**config.mk**
```make
export PLATFORM = asap7
export DESIGN_NAME = mem_port_arbiter
export DESIGN_NICKNAME = d
export VERILOG_FILES = /design/src/rtl/mem_port_arbiter.sv
export SDC_FILE = /design/constraint.sdc
export NUM_CORES = 1
export LEC_CHECK = 0
export ABC_AREA = 0
export BUFFER_PORTS_ARGS = -buffer_cell BUFx2_ASAP7_75t_R
export CAP_MARGIN = 25
export CORE_UTILIZATION = 49
export CORNER = TC
export CTS_CLUSTER_DIAMETER = 50
export DETAILED_ROUTE_END_ITERATION = 16
export HOLD_SLACK_MARGIN = 10.0
export PLACE_DENSITY = 0.93
export SLEW_MARGIN = 15
export SYNTH_ARGS = -nofsm -noshare
export SYNTH_HDL_FRONTEND = slang
export SYNTH_SLANG_ARGS = --single-unit
```
**constraint.sdc**
```tcl
# times in ps, capacitances in fF
create_clock -name Iclk -period 858 [get_ports Iclk]
set_clock_uncertainty 10 [all_clocks]
set_input_delay 128.7 -clock Iclk [delete_from_list [all_inputs] [get_ports Iclk]]
set_output_delay 128.7 -clock Iclk [all_outputs]
set_load 1 [all_outputs]
```
**src/rtl/mem_port_arbiter.sv**
```systemverilog
// mem_port_arbiter
// Shares the single-port unified memory between the host load/inspect port and
// the CPU core. At most one access is granted per cycle. The core may lock the
// port for multi-word transfers; the lock is bounded so a waiting host is served
// after MAX_LOCK consecutive locked core grants. Reads return through a 2-cycle
// pipeline into per-requester hold registers with a one-cycle valid pulse.
module mem_port_arbiter #(
    parameter int AW       = 7,
    parameter int DW       = 16,
    parameter int MAX_LOCK = 4
) (
    input  logic          Iclk,
    input  logic          Ireset,
    // host port
    input  logic          h_req,
    input  logic          h_wrb,
    input  logic [AW-1:0] h_addr,
    input  logic [DW-1:0] h_wdata,
    output logic          h_gnt,
    output logic          h_rvalid,
    output logic [DW-1:0] h_rdata,
    // core port
    input  logic          c_req,
    input  logic          c_we,
    input  logic          c_lock,
    input  logic [AW-1:0] c_addr,
    input  logic [DW-1:0] c_wdata,
    output logic          c_gnt,
    output logic          c_rvalid,
    output logic [DW-1:0] c_rdata,
    // memory port
    output logic          m_en,
    output logic          m_we,
    output logic [AW-1:0] m_addr,
    output logic [DW-1:0] m_wdata,
    input  logic [DW-1:0] m_rdata,
    // status
    output logic          lock_act
);

    localparam int            CW           = $clog2(MAX_LOCK + 1);
    localparam logic [CW-1:0] LOCK_MAX     = CW'(MAX_LOCK);
    localparam logic [0:0]    ST_IDLE      = 1'b0;
    localparam logic [0:0]    ST_CORE_LOCK = 1'b1;
    localparam logic          WIN_HOST     = 1'b0;
    localparam logic          WIN_CORE     = 1'b1;

    logic [0:0]    state_q,    state_d;
    logic          last_win_q, last_win_d;
    logic [CW-1:0] lock_cnt_q, lock_cnt_d;
    logic          h_rd_q,     h_rd_d;
    logic          c_rd_q,     c_rd_d;
    logic          h_rvalid_q, h_rvalid_d;
    logic          c_rvalid_q, c_rvalid_d;
    logic [DW-1:0] h_rdata_q,  h_rdata_d;
    logic [DW-1:0] c_rdata_q,  c_rdata_d;

    logic          host_win;
    logic          core_win;
    logic [CW-1:0] cnt_next;

    // Winner selection: an unexpired core lock first, otherwise round-robin on ties.
    always_comb begin
        // NOTE: every signal gets a default first so no path leaves it unassigned (no latch).
        host_win = 1'b0;
        core_win = 1'b0;
        if (!Ireset) begin
            if (state_q == ST_CORE_LOCK && c_req && (!h_req || lock_cnt_q < LOCK_MAX)) begin
                core_win = 1'b1;
            end else if (h_req && c_req) begin
                if (last_win_q == WIN_CORE) host_win = 1'b1;
                else                        core_win = 1'b1;
            end else if (h_req) begin
                host_win = 1'b1;
            end else if (c_req) begin
                core_win = 1'b1;
            end
        end
    end

    // Memory drive: steer the winner's request onto the memory port.
    always_comb begin
        h_gnt   = host_win;
        c_gnt   = core_win;
        m_en    = host_win | core_win;
        m_we    = 1'b0;
        m_addr  = '0;
        m_wdata = '0;
        if (host_win) begin
            m_we    = ~h_wrb;
            m_addr  = h_addr;
            m_wdata = h_wdata;
        end else if (core_win) begin
            m_we    = c_we;
            m_addr  = c_addr;
            m_wdata = c_wdata;
        end
    end

    // Arbitration state: last winner, lock FSM and bounded lock counter.
    always_comb begin
        last_win_d = last_win_q;
        if (host_win) last_win_d = WIN_HOST;
        if (core_win) last_win_d = WIN_CORE;

        cnt_next = lock_cnt_q;
        if (core_win && c_lock && h_req && lock_cnt_q != LOCK_MAX) begin
            cnt_next = lock_cnt_q + CW'(1);
        end

        // Hitting the bound while the host waits forces the port back to IDLE.
        state_d = ST_IDLE;
        if (core_win && c_lock && !(h_req && cnt_next == LOCK_MAX)) begin
            state_d = ST_CORE_LOCK;
        end

        lock_cnt_d = (state_d == ST_IDLE) ? '0 : cnt_next;
    end

    // Read return pipeline: tag in N, capture memory data at end of N+1, pulse in N+2.
    always_comb begin
        h_rd_d     = host_win & h_wrb;
        c_rd_d     = core_win & ~c_we;
        h_rvalid_d = h_rd_q;
        c_rvalid_d = c_rd_q;
        h_rdata_d  = h_rd_q ? m_rdata : h_rdata_q;
        c_rdata_d  = c_rd_q ? m_rdata : c_rdata_q;
    end

    // State registers; reset clears in-flight reads and hold registers.
    always_ff @(posedge Iclk or posedge Ireset) begin
        if (Ireset) begin
            state_q    <= ST_IDLE;
            last_win_q <= WIN_CORE;
            lock_cnt_q <= '0;
            h_rd_q     <= 1'b0;
            c_rd_q     <= 1'b0;
            h_rvalid_q <= 1'b0;
            c_rvalid_q <= 1'b0;
            h_rdata_q  <= '0;
            c_rdata_q  <= '0;
        end else begin
            // NOTE: non-blocking assignments so every flop samples pre-edge values.
            state_q    <= state_d;
            last_win_q <= last_win_d;
            lock_cnt_q <= lock_cnt_d;
            h_rd_q     <= h_rd_d;
            c_rd_q     <= c_rd_d;
            h_rvalid_q <= h_rvalid_d;
            c_rvalid_q <= c_rvalid_d;
            h_rdata_q  <= h_rdata_d;
            c_rdata_q  <= c_rdata_d;
        end
    end

    assign h_rvalid = h_rvalid_q;
    assign c_rvalid = c_rvalid_q;
    assign h_rdata  = h_rdata_q;
    assign c_rdata  = c_rdata_q;
    assign lock_act = (state_q == ST_CORE_LOCK);

endmodule

```
# Yosys cells after proc, flatten, opt, wreduce, memory -nomap -nowiden
# Index checks and enable logic that the tools add are counted.
# totals
input_bits,69
word_cells,52
out_inout_bits,62
ff_bits,41
# classes
addsub,1
bitwise,5
n_mux,22
eq_ne,2
magnitude_cmp,1
n_reduce_logical,12
# op_table
op,count
16-bit 2-to-1 mux,2
1-bit 2-to-1 mux,16
7-bit 2-to-1 mux,2
1-bit logical AND,8
3-bit 2-to-1 mux,2
"3-bit by 1-bit adder with 3-bit output, second input constant",1
"3-bit equality test, second input constant",1
"3-bit < comparator, second input constant",1
"3-bit != test, second input constant",1
1-bit bitwise AND,2
1-bit zero test,2
1-bit inverter,2
2-bit nonzero test,1
1-bit logical OR,1
1-bit OR,1

# Longest topological paths before layout
# Gate-level depths: netlist (run 1).
# depth
ltp_word,15
mapped_depth,5
ltp_nobuf,4

# Worst setup path after synthesis (run 1)
# OpenSTA, ideal clock, no wires.
# synth_path
kind,in2out
startpoint,in Ireset
endpoint,out m_addr[0]
required_time_ps,719.3
path_buffers,1
stages,4
arrival_time_ps,401.5
path_slack_ps,317.8
path_cell_list,INVx1 -> OA211x2 -> BUFx2 -> AO32x1
# synth_via
elab_chain_cells,3
elab_cells_between_ends,4
classes_between,mux (4)
# synth_lines
item,line_no,source
"start, declared",13,"input logic Ireset,"
1-bit 2-to-1 mux,67,if (!Ireset) begin
7-bit 2-to-1 mux,93,end else if (core_win) begin
7-bit 2-to-1 mux (*),89,if (host_win) begin
"end, declared",34,"output logic [AW-1:0] m_addr,"
# Mark *: on every way between the ends. The rest lies on a longest branch, timed or not.

# Worst setup path in the final report (run 1)
# Same ends and word-level chain as after synthesis.

==> summary.txt, run 1 <==
Clocking
  • TritonCTS Sinks: 41
  • Resized cells post-CTS: 0
  • CTS tree: built
  • H-tree level count: 2
  • Worst-path clk slew: 35 ps
  • Post-CTS setup buffers: 0
  • Clock Tree Root: BUFx2
  • Skew-Pair Late Insertion Delay: 53 ps
  • Hold-fix buffers at CTS: 0
  • Total CTS buffers: 5
  • Longest Clk Path Bufs: 2

Timing
  • Final setup fails: 0
  • Fin crit share: 62.6%
  • Setup_tns: 0 ps
  • Slew @ Worst Pin: 185 ps
  • Worst rel slew slack: 42.2%
  • Fin. Hold Viols: 0
  • RSZ-0062 raised after global routing: false
  • Pins over their slew limit: 0
  • Hold Slack: 61.1 ps
  • Final min period: 537 ps
  • Max Clock Freq: 1860 MHz

GRT
  • First-pass GRT wire length: 1220 µm
  • Vias in the first global route: 2,643
  • Total congestion overflow: 0
  • Pin count of the biggest net entering global routing: 45
  • GRT Overall Usage: 9.85%

Worst setup path
  • CP Max Fanout: 44
  • FF-to-FF Start: c_rd_q$_DFF_PP0_
  • Reg2reg setup slack: 587 ps
  • Crit-path cells: BUFx2, INVx2, OA211x2, AO32x1, BUFx2
  • Slowest cell on the critical path: OA211x2
  • Critical path required time: 719 ps
  • Crit. End Element: output port
  • Critical Path Most Common Cell: BUFx2
  • Reg2Reg Depth: 2
  • Slowest stage delay, CP: 113 ps
  • Critical Path AT: 399 ps
  • Reg-to-Reg End: c_rdata[10]$_DFFE_PP0P_
  • Crit path kind: input port to output port
  • Startpoint types: input port

Die
  • Core area: 58.0 µm²
  • Core Rows: 28
  • Initial Util: 50.2%
  • Ports: 131
  • Die height: 9.71 µm
  • Die W: 9.71 µm
  • DIE AREA: 94.2 µm²

Pwr
  • IR drop worst, VDD: 0.000919 V
  • Pwr/cell area: 3610 nW/µm²
  • Leak: 28.2 nW

Min path
  • Hold endpoint: last_win_q$_DFFE_PP1P_
  • Hold depth: 2
  • Hold Path Origin: last_win_q$_DFFE_PP1P_
  • Worst hold path type: flip-flop to flip-flop

Routing
  • Starting DRC count in detailed routing: 88
  • Final wirelength: 757 µm
  • Vias: 2,653
  • DRC: 0
  • Pre-Repair DR Iteration Count: 4
  • Via/cell ratio: 6.13
  • Routed Antenna Nets: 0
  • Wirelength per Cell: 1.75 µm

Logic synthesis
  • Compound-Gate Fraction of Synth Area: 22.6%
  • Synth Register Bits: 41
  • Post-Syn Instances: 210
  • Simple-gate share of the synthesized area: 13.3%
  • Largest family of logic cells by synthesized area: compound AO/OA/AOI/OAI gates
  • Avg Inst Size Synth: 0.139 µm²
  • XOR/XNOR Fraction of Synth Area: 0.551%
  • Seq/Total Area, Yosys: 53.4%
  • Area share of fa/ha/maj cells after synthesis: 0%
  • Synth cell types: 17
  • Synthesized area: 29.1 µm²
  • YS warnings: 1

Outcome
  • Outcome: finished clean

Place
  • Detailed Place HPWL: 597 µm
  • GPL Wtd Cong: 0.650
  • IO buf count: 130

Finish
  • # diodes: 0
  • Sequential cell area: 15.5 µm²
  • Area of the multi-input gates: 10.6 µm²
  • Area grow syn2layout: 43.6%
  • Nets: 445
  • Fillers: 288
  • Share of cells above drive strength 1: 47.5%
  • Commonest non-fill, non-tap cells in the layout: BUFx2 (136), INVx1 (44), DFFASRHQNx1 (41), TIEHIx1 (41), AO21x1 (38)
  • Most common cell after layout, fill and taps aside: BUFx2

Run
  • Max-Cap Viols: 0
[cells in the mapped netlist]
cell type     n  area share [%]
AND2x2       34              10
AO21x1       38              11
OR3x1         3            0.90
AO32x1       24             9.6
AND4x1        1            0.35
AND3x1        2            0.60
OA21x2        1            0.35
TIEHIx1       1            0.15
DFFASRHQNx1  41              53
NAND2x1       2            0.60
OA211x2       3             1.2
INVx1        45             6.8
XOR2x2        1            0.55
INVx3         1            0.25
NOR2x1        2            0.60
BUFx2        10             2.5
BUFx6f        1            0.50
[cell families after synthesis]
kind of cell | count (synthesis)
compound gates | 66
buf+inv | 57
simple gates | 44
flops | 41
xor+xnor | 1
other cells | 1
[worst max-delay path, delay by kind of cell]
kind	cells	cell delay [ps]
buffers and inverters	3	99
AO/OA/AOI/OAI	2	163
[worst max-delay path by stage]
| stage | start | endpoint | slack, ps | depth (start not counted) |
|---|---|---|---|---|
| 6_report | Ireset | m_addr[0] | 321 | 5 |
| 5_1_grt | Ireset | m_addr[0] | 306 | 5 |
| 4_1_cts | Ireset | m_addr[0] | 320 | 5 |
| 3_5_place_dp | Ireset | m_addr[0] | 320 | 5 |
| 3_3_place_gp | Ireset | m_addr[0] | 326 | 5 |
| 2_1_floorplan | Ireset | m_addr[0] | 318 | 4 |
[final cells by class]
type / count / area share (%)
clock buffers: 7 / 1.47
clock inverters: 1 / 0.174
inverters: 46 / 4.92
multi-input cells: 111 / 25.4
flip-flops and latches: 41 / 37.2
well taps: 56 / 3.91
tie cells: 41 / 4.29
repair buffers: 130 / 22.7
[where the power goes]
part | switching [mW] | total (mW) | internal [mW]
sequential | 0.00374 | 0.0619 | 0.0582
combinational | 0.0264 | 0.0600 | 0.0336
clock | 0.0174 | 0.0289 | 0.0115
[flip-flops by register name, summed over array words and instances (netlist names)]
name,cells
h_rd_q,1
h_rvalid,1
lock_cnt_q,3
h_rdata,16
last_win_q,1
c_rdata,16
lock_act,1
c_rvalid,1
c_rd_q,1
[per-layer routing]
layer | global-route usage, % | share of wire (%) | wire length, µm
M2 | 19.3 | 30 | 229
M3 | 18.0 | 44 | 332
M4 | 8.31 | 22 | 166
M5 | 3.21 | 3.8 | 29
M6 | 0 | 0 | 0
M7 | 0 | 0 | 0
[through the flow]
step | utilization (%) | area, µm² | setup WS [ps] | cells | power (mW)
after global placement | 70.9 | 41.1 | 326 | 425 | 0.122
after global routing | 72.1 | 41.8 | 306 | 433 | 0.156
after floorplan | - | 30.9 | 318 | 250 | 0.100
after CTS | 72.1 | 41.8 | 320 | 433 | 0.151
after detailed placement | 70.9 | 41.1 | 320 | 425 | 0.123
final | 72.1 | 41.8 | 321 | 433 | 0.151
Power figures use the tool's default switching activity.
==> run 2: changes to the inputs <==
- CORE_UTILIZATION: 49 -> 41
- PLACE_DENSITY: 0.93 -> 0.84
- clock period: 858 -> 463 ps (I/O delays scaled with it)
==> run 2 against run 1 <==
Net effect: first-iteration DRC count is 51% lower; worst setup slack worse by 250 ps; register-to-register slack worse by 390 ps; routed wire length is 0.40% lower; critical path depth is 1 lower; power is 85% higher; worst hold slack worse by 41 ps; clock-buffer cell count stayed put; final area is 0.49% higher; clock power is 88% higher.
==> summary.txt, run 2 (synthesized netlist as in run 1, its figures left out) <==
Outcome
  • Outcome: finished clean

Finish
  • Sequential cell area: 15.5 µm²
  • Share of cells above drive strength 1: 47.6%
  • Nets: 446
  • Most common cell after layout, fill and taps aside: BUFx2
  • Fillers: 382
  • Fin util: 61.9%
  • Area grow syn2layout: 44.3%
  • Commonest non-fill, non-tap cells in the layout: BUFx2 (136), INVx1 (44), DFFASRHQNx1 (41), TIEHIx1 (41), AO21x1 (38)
  • # diodes: 0
  • Area of the multi-input gates: 10.6 µm²
  • Layout Cells excl Fill: 438

Pwr
  • IR drop worst, VDD: 0.00155 V
  • Leak: 28.3 nW
  • Pwr/cell area: 6650 nW/µm²

Die
  • Ports: 131
  • Die W: 10.4 µm
  • Initial Util: 42.9%
  • DIE AREA: 109 µm²
  • Die height: 10.4 µm
  • Core area: 67.8 µm²
  • Core Rows: 30

Worst setup path
  • Critical Path AT: 311 ps
  • Crit path kind: flip-flop to output port
  • CP Max Fanout: 32
  • Critical path required time: 384 ps
  • Startpoint types: flip-flop
  • Crit. End Element: output port

Timing
  • Worst rel slew slack: 53.3%
  • Fin. Hold Viols: 0
  • Post-route setup slack: 73.0 ps
  • Max Clock Freq: 2560 MHz
  • Fin crit share: 84.2%
  • Setup_tns: 0 ps
  • Final setup fails: 0
  • Pins over their slew limit: 0
  • RSZ-0062 raised after global routing: false
  • Slew @ Worst Pin: 149 ps
  • Final min period: 390 ps

Run
  • Max-Cap Viols: 0

Clocking
  • CTS tree: built
  • H-tree level count: 2
  • Total CTS buffers: 5
  • Post-CTS setup buffers: 0
  • Hold-fix buffers at CTS: 0
  • Worst-path clk slew: 38 ps
  • Longest Clk Path Bufs: 2
  • Clock Tree Root: BUFx2
  • Resized cells post-CTS: 0
  • Skew-Pair Late Insertion Delay: 53 ps
  • TritonCTS Sinks: 41

Routing
  • Via/cell ratio: 5.99
  • Pre-Repair DR Iteration Count: 4
  • Final wirelength: 754 µm
  • Wirelength per Cell: 1.72 µm
  • DRC: 0
  • Starting DRC count in detailed routing: 43
  • Vias: 2,625
  • Routed Antenna Nets: 0

Min path
  • Worst hold path type: input port to flip-flop

GRT
  • Total congestion overflow: 0
  • GRT Overall Usage: 8.45%
  • Pin count of the biggest net entering global routing: 42
  • Vias in the first global route: 2,517
  • First-pass GRT wire length: 1190 µm

Place
  • Cells after DPL: 430
  • IO buf count: 130
  • GPL Wtd Cong: 0.676
  • DP Worst Slack: 132 ps
  • Detailed Place HPWL: 590 µm
run 2: cell type report:
class / count / share of cell area [%]
Clock inverter: 1 / 0.174
Multi-Input combinational cell: 111 / 25.2
Clock buffer: 7 / 1.46
Timing Repair Buffer: 131 / 22.8
Inverter: 46 / 4.90
Tap cell: 60 / 4.17
Sequential cell: 41 / 37.0
Tie cell: 41 / 4.27
run 2: path summary, 6_finish.rpt:
kind,startpoint,end,slack [ps],cells past startpoint
setup / recovery,lock_cnt_q[2]$_DFF_PP0_,m_wdata[15],73,4
hold / removal,m_rdata[11],c_rdata[11]$_DFFE_PP0P_,20,2
setup reg to reg,c_rd_q$_DFF_PP0_,c_rdata[10]$_DFFE_PP0P_,196,2
hold reg to reg,last_win_q$_DFFE_PP1P_,last_win_q$_DFFE_PP1P_,63,2
max in group asynchronous,Ireset,last_win_q$_DFFE_PP1P_,333,3
min in group asynchronous,Ireset,c_rd_q$_DFF_PP0_,47,3
run 2: power breakdown:
group | switching [mW] | internal, mW | leakage (nW)
sequential | 0.00684 | 0.108 | 6.73
clock | 0.0331 | 0.0213 | 0.725
combinational | 0.0481 | 0.0623 | 20.9
total | 0.0880 | 0.191 | 28.3
run 2: layer usage:
metal	wire [µm]	GRT usage, %
M2	242	16.3
M4	154	7.50
M7	0	0
M6	0	0
M5	33	2.81
M3	324	15.4
run 2: per-stage QoR:
stage / total power, mW / area, µm² / hold slack, ps
floorplan: 0.186 / 30.9 / 60.1
global placement: 0.227 / 41.3 / 64.7
detailed placement: 0.228 / 41.3 / 65.5
CTS: 0.281 / 42.0 / 17.5
global route: 0.290 / 42.0 / 16.1
finish: 0.279 / 42.0 / 19.6
run 2: worst max-delay path, stage by stage (launching register included):
cell         delay, ps
DFFASRHQNx1         78
AO21x1              36
OA211x2             68
AO32x1              50
BUFx2               21
==> run 3: changes to the inputs <==
- CORE_UTILIZATION: 41 -> 46
- PLACE_DENSITY: 0.84 -> 0.89
- clock period: 463 -> 379 ps (I/O delays scaled with it)
==> run 3 against run 2 <==
Net effect: worst setup slack lost 59 ps; clock-buffer cell count shrank 1; power is 23% higher; final cell count increased by 4.3%; via count is 4.6% higher; flip-flop and latch count is the same; worst hold slack improved by 4.2 ps; largest power group is now combinational logic; critical path depth unchanged; global-route usage is 1.1 points higher; routed wire length rose by 1.2%; register-to-register slack got worse by 46 ps.
==> summary.txt, run 3 (synthesized netlist as in run 1, its figures left out) <==
Outcome
  • Outcome: finished clean

Finish
  • Fin util: 70.6%
  • Area of the multi-input gates: 10.7 µm²
  • Area grow syn2layout: 49.7%
  • Most common cell after layout, fill and taps aside: BUFx2
  • Sequential cell area: 15.5 µm²
  • Layout Cells excl Fill: 457
  • Share of cells above drive strength 1: 50.4%
  • Commonest non-fill, non-tap cells in the layout: BUFx2 (154), INVx1 (44), DFFASRHQNx1 (41), TIEHIx1 (41), AO21x1 (38)
  • Fillers: 314
  • # diodes: 0
  • Nets: 468

Pwr
  • IR drop worst, VDD: 0.00231 V
  • Net load switching power: 0.108 mW
  • Comb pwr share: 40.8%
  • Clock Power Share: 18.9%
  • Total Power: 0.345 mW
  • Leak: 30.1 nW
  • Sw frac: 31.4%
  • Pwr/cell area: 7920 nW/µm²
  • Reg power frac: 40.3%
  • Int Pwr: 0.236 mW

Routing
  • Routed Antenna Nets: 0
  • DRT M2 WL: 234 µm
  • Via/cell ratio: 6.01
  • Wirelength per Cell: 1.67 µm
  • Starting DRC count in detailed routing: 55
  • M4 WL post-DR: 162 µm
  • Final wirelength: 763 µm
  • M3 WL: 344 µm
  • Vias: 2,745
  • Pre-Repair DR Iteration Count: 4
  • DRC: 0

Worst setup path
  • Reg2Reg Depth: 3
  • CP Max Fanout: 25
  • Crit path max-delay family: flip-flops
  • Critical Path AT: 298 ps
  • FF-to-FF Start: lock_cnt_q[2]$_DFF_PP0_
  • Reg-to-Reg End: lock_cnt_q[0]$_DFF_PP0_
  • Startpoint types: flip-flop
  • Reg2reg setup slack: 150 ps
  • Slowest stage delay, CP: 76 ps
  • Slowest cell on the critical path: DFFASRHQNx1
  • Crit path kind: flip-flop to output port
  • Crit-path cells: AO21x1, NAND2x1, AO32x1, BUFx2
  • Critical path required time: 312 ps
  • WP buf/inv: 1
  • Crit. End Element: output port

Place
  • Detailed Place HPWL: 583 µm
  • Cells after DPL: 430
  • IO buf count: 130
  • GPL Wtd Cong: 0.635

Min path
  • Worst hold path type: input port to flip-flop
  • Hold Path Origin: m_rdata[1]
  • Hold endpoint: h_rdata[1]$_DFFE_PP0P_
  • Hold depth: 3

Clocking
  • Total CTS buffers: 5
  • Post-CTS setup buffers: 0
  • Worst-path clk slew: 37 ps
  • CTS tree: built
  • TritonCTS Sinks: 41
  • H-tree level count: 2
  • Clock Tree Root: BUFx2
  • Longest Clk Path Bufs: 2
  • Skew-Pair Late Insertion Delay: 52 ps

GRT
  • First-pass GRT wire length: 1220 µm
  • Total congestion overflow: 0
  • Vias in the first global route: 2,731
  • GRT Overall Usage: 9.56%
  • Pin count of the biggest net entering global routing: 42

Die
  • Core Rows: 29
  • Core area: 61.7 µm²
  • Die W: 9.95 µm
  • Ports: 131
  • Initial Util: 47.1%
  • Die height: 9.95 µm
  • DIE AREA: 99.1 µm²

Timing
  • Final setup fails: 0
  • Pins over their slew limit: 0
  • Worst rel slew slack: 55.5%
  • Max Clock Freq: 2740 MHz
  • Hold Slack: 23.8 ps
  • Fin. Hold Viols: 0
  • Fin crit share: 96.3%
  • Final min period: 365 ps
  • Slew @ Worst Pin: 143 ps

Run
  • Max-Cap Viols: 0
[run 3: cell count changes in the layout (fill, tap and decap cells not counted), sizes merged]
cell	delta
OA211	+1
BUF	+20
[run 3: how the worst max path moves through the flow]
stage | start | end | slack, ps | cells past startpoint
6_report | lock_cnt_q[2]$_DFF_PP0_ | m_wdata[10] | 14 | 4
5_1_grt | lock_cnt_q[2]$_DFF_PP0_ | m_wdata[10] | -0.1 | 4
4_1_cts | lock_cnt_q[2]$_DFF_PP0_ | m_wdata[10] | 9 | 4
3_5_place_dp | lock_cnt_q[2]$_DFF_PP0_ | m_wdata[10] | 75 | 4
3_3_place_gp | lock_cnt_q[2]$_DFF_PP0_ | m_we | 78 | 4
2_1_floorplan | Ireset | m_addr[0] | 62 | 4
[run 3: layer usage]
layer  GRT usage (%)  vias up  part of all wire (%)
M1                 -     1034                     -
M4              8.89       36                    21
M2              17.2     1421                    31
M3              18.8      254                    45
M6                 0        0                     0
M7                 0        -                     0
M5              2.29        0                   2.8
[run 3: through the flow]
stage / TNS (ps) / setup WS, ps / area [µm²]
3_5_place_dp: 0 / 75.4 / 41.4
4_1_cts: 0 / 9.29 / 43.4
5_1_grt: -0.126 / -0.126 / 43.6
3_3_place_gp: 0 / 77.7 / 41.4
2_1_floorplan: 0 / 61.6 / 30.9
6_report: 0 / 14.2 / 43.6
[run 3: tightest hold or removal path: stages]
cell and delay, ps:
BUFx2 15, BUFx2 18, AO21x1 19
[run 3: power by group through the flow]
stage	clock, mW	combinational, mW	sequential [mW]
6_report	0.0653	0.141	0.139
2_1_floorplan	0	0.0845	0.142
4_1_cts	0.0664	0.141	0.139
5_1_grt	0.0696	0.149	0.140
3_3_place_gp	0	0.135	0.142
3_5_place_dp	0	0.137	0.143
[run 3: area by class of cell]
class | count | share of cell area, %
tap | 58 | 3.88
clock inverter | 1 | 0.167
sequential | 41 | 35.7
multi-input combinational | 112 | 24.6
clock buffer | 6 | 1.31
tie | 41 | 4.12
timing repair buffer | 152 | 25.5
inverter | 46 | 4.72
[run 3: repair_timing]
action,in CTS,in global routing
resized for setup,0,0
hold endpoints to repair,35,1
endpoints found under the setup margin,0,23
hold buffers,18,1
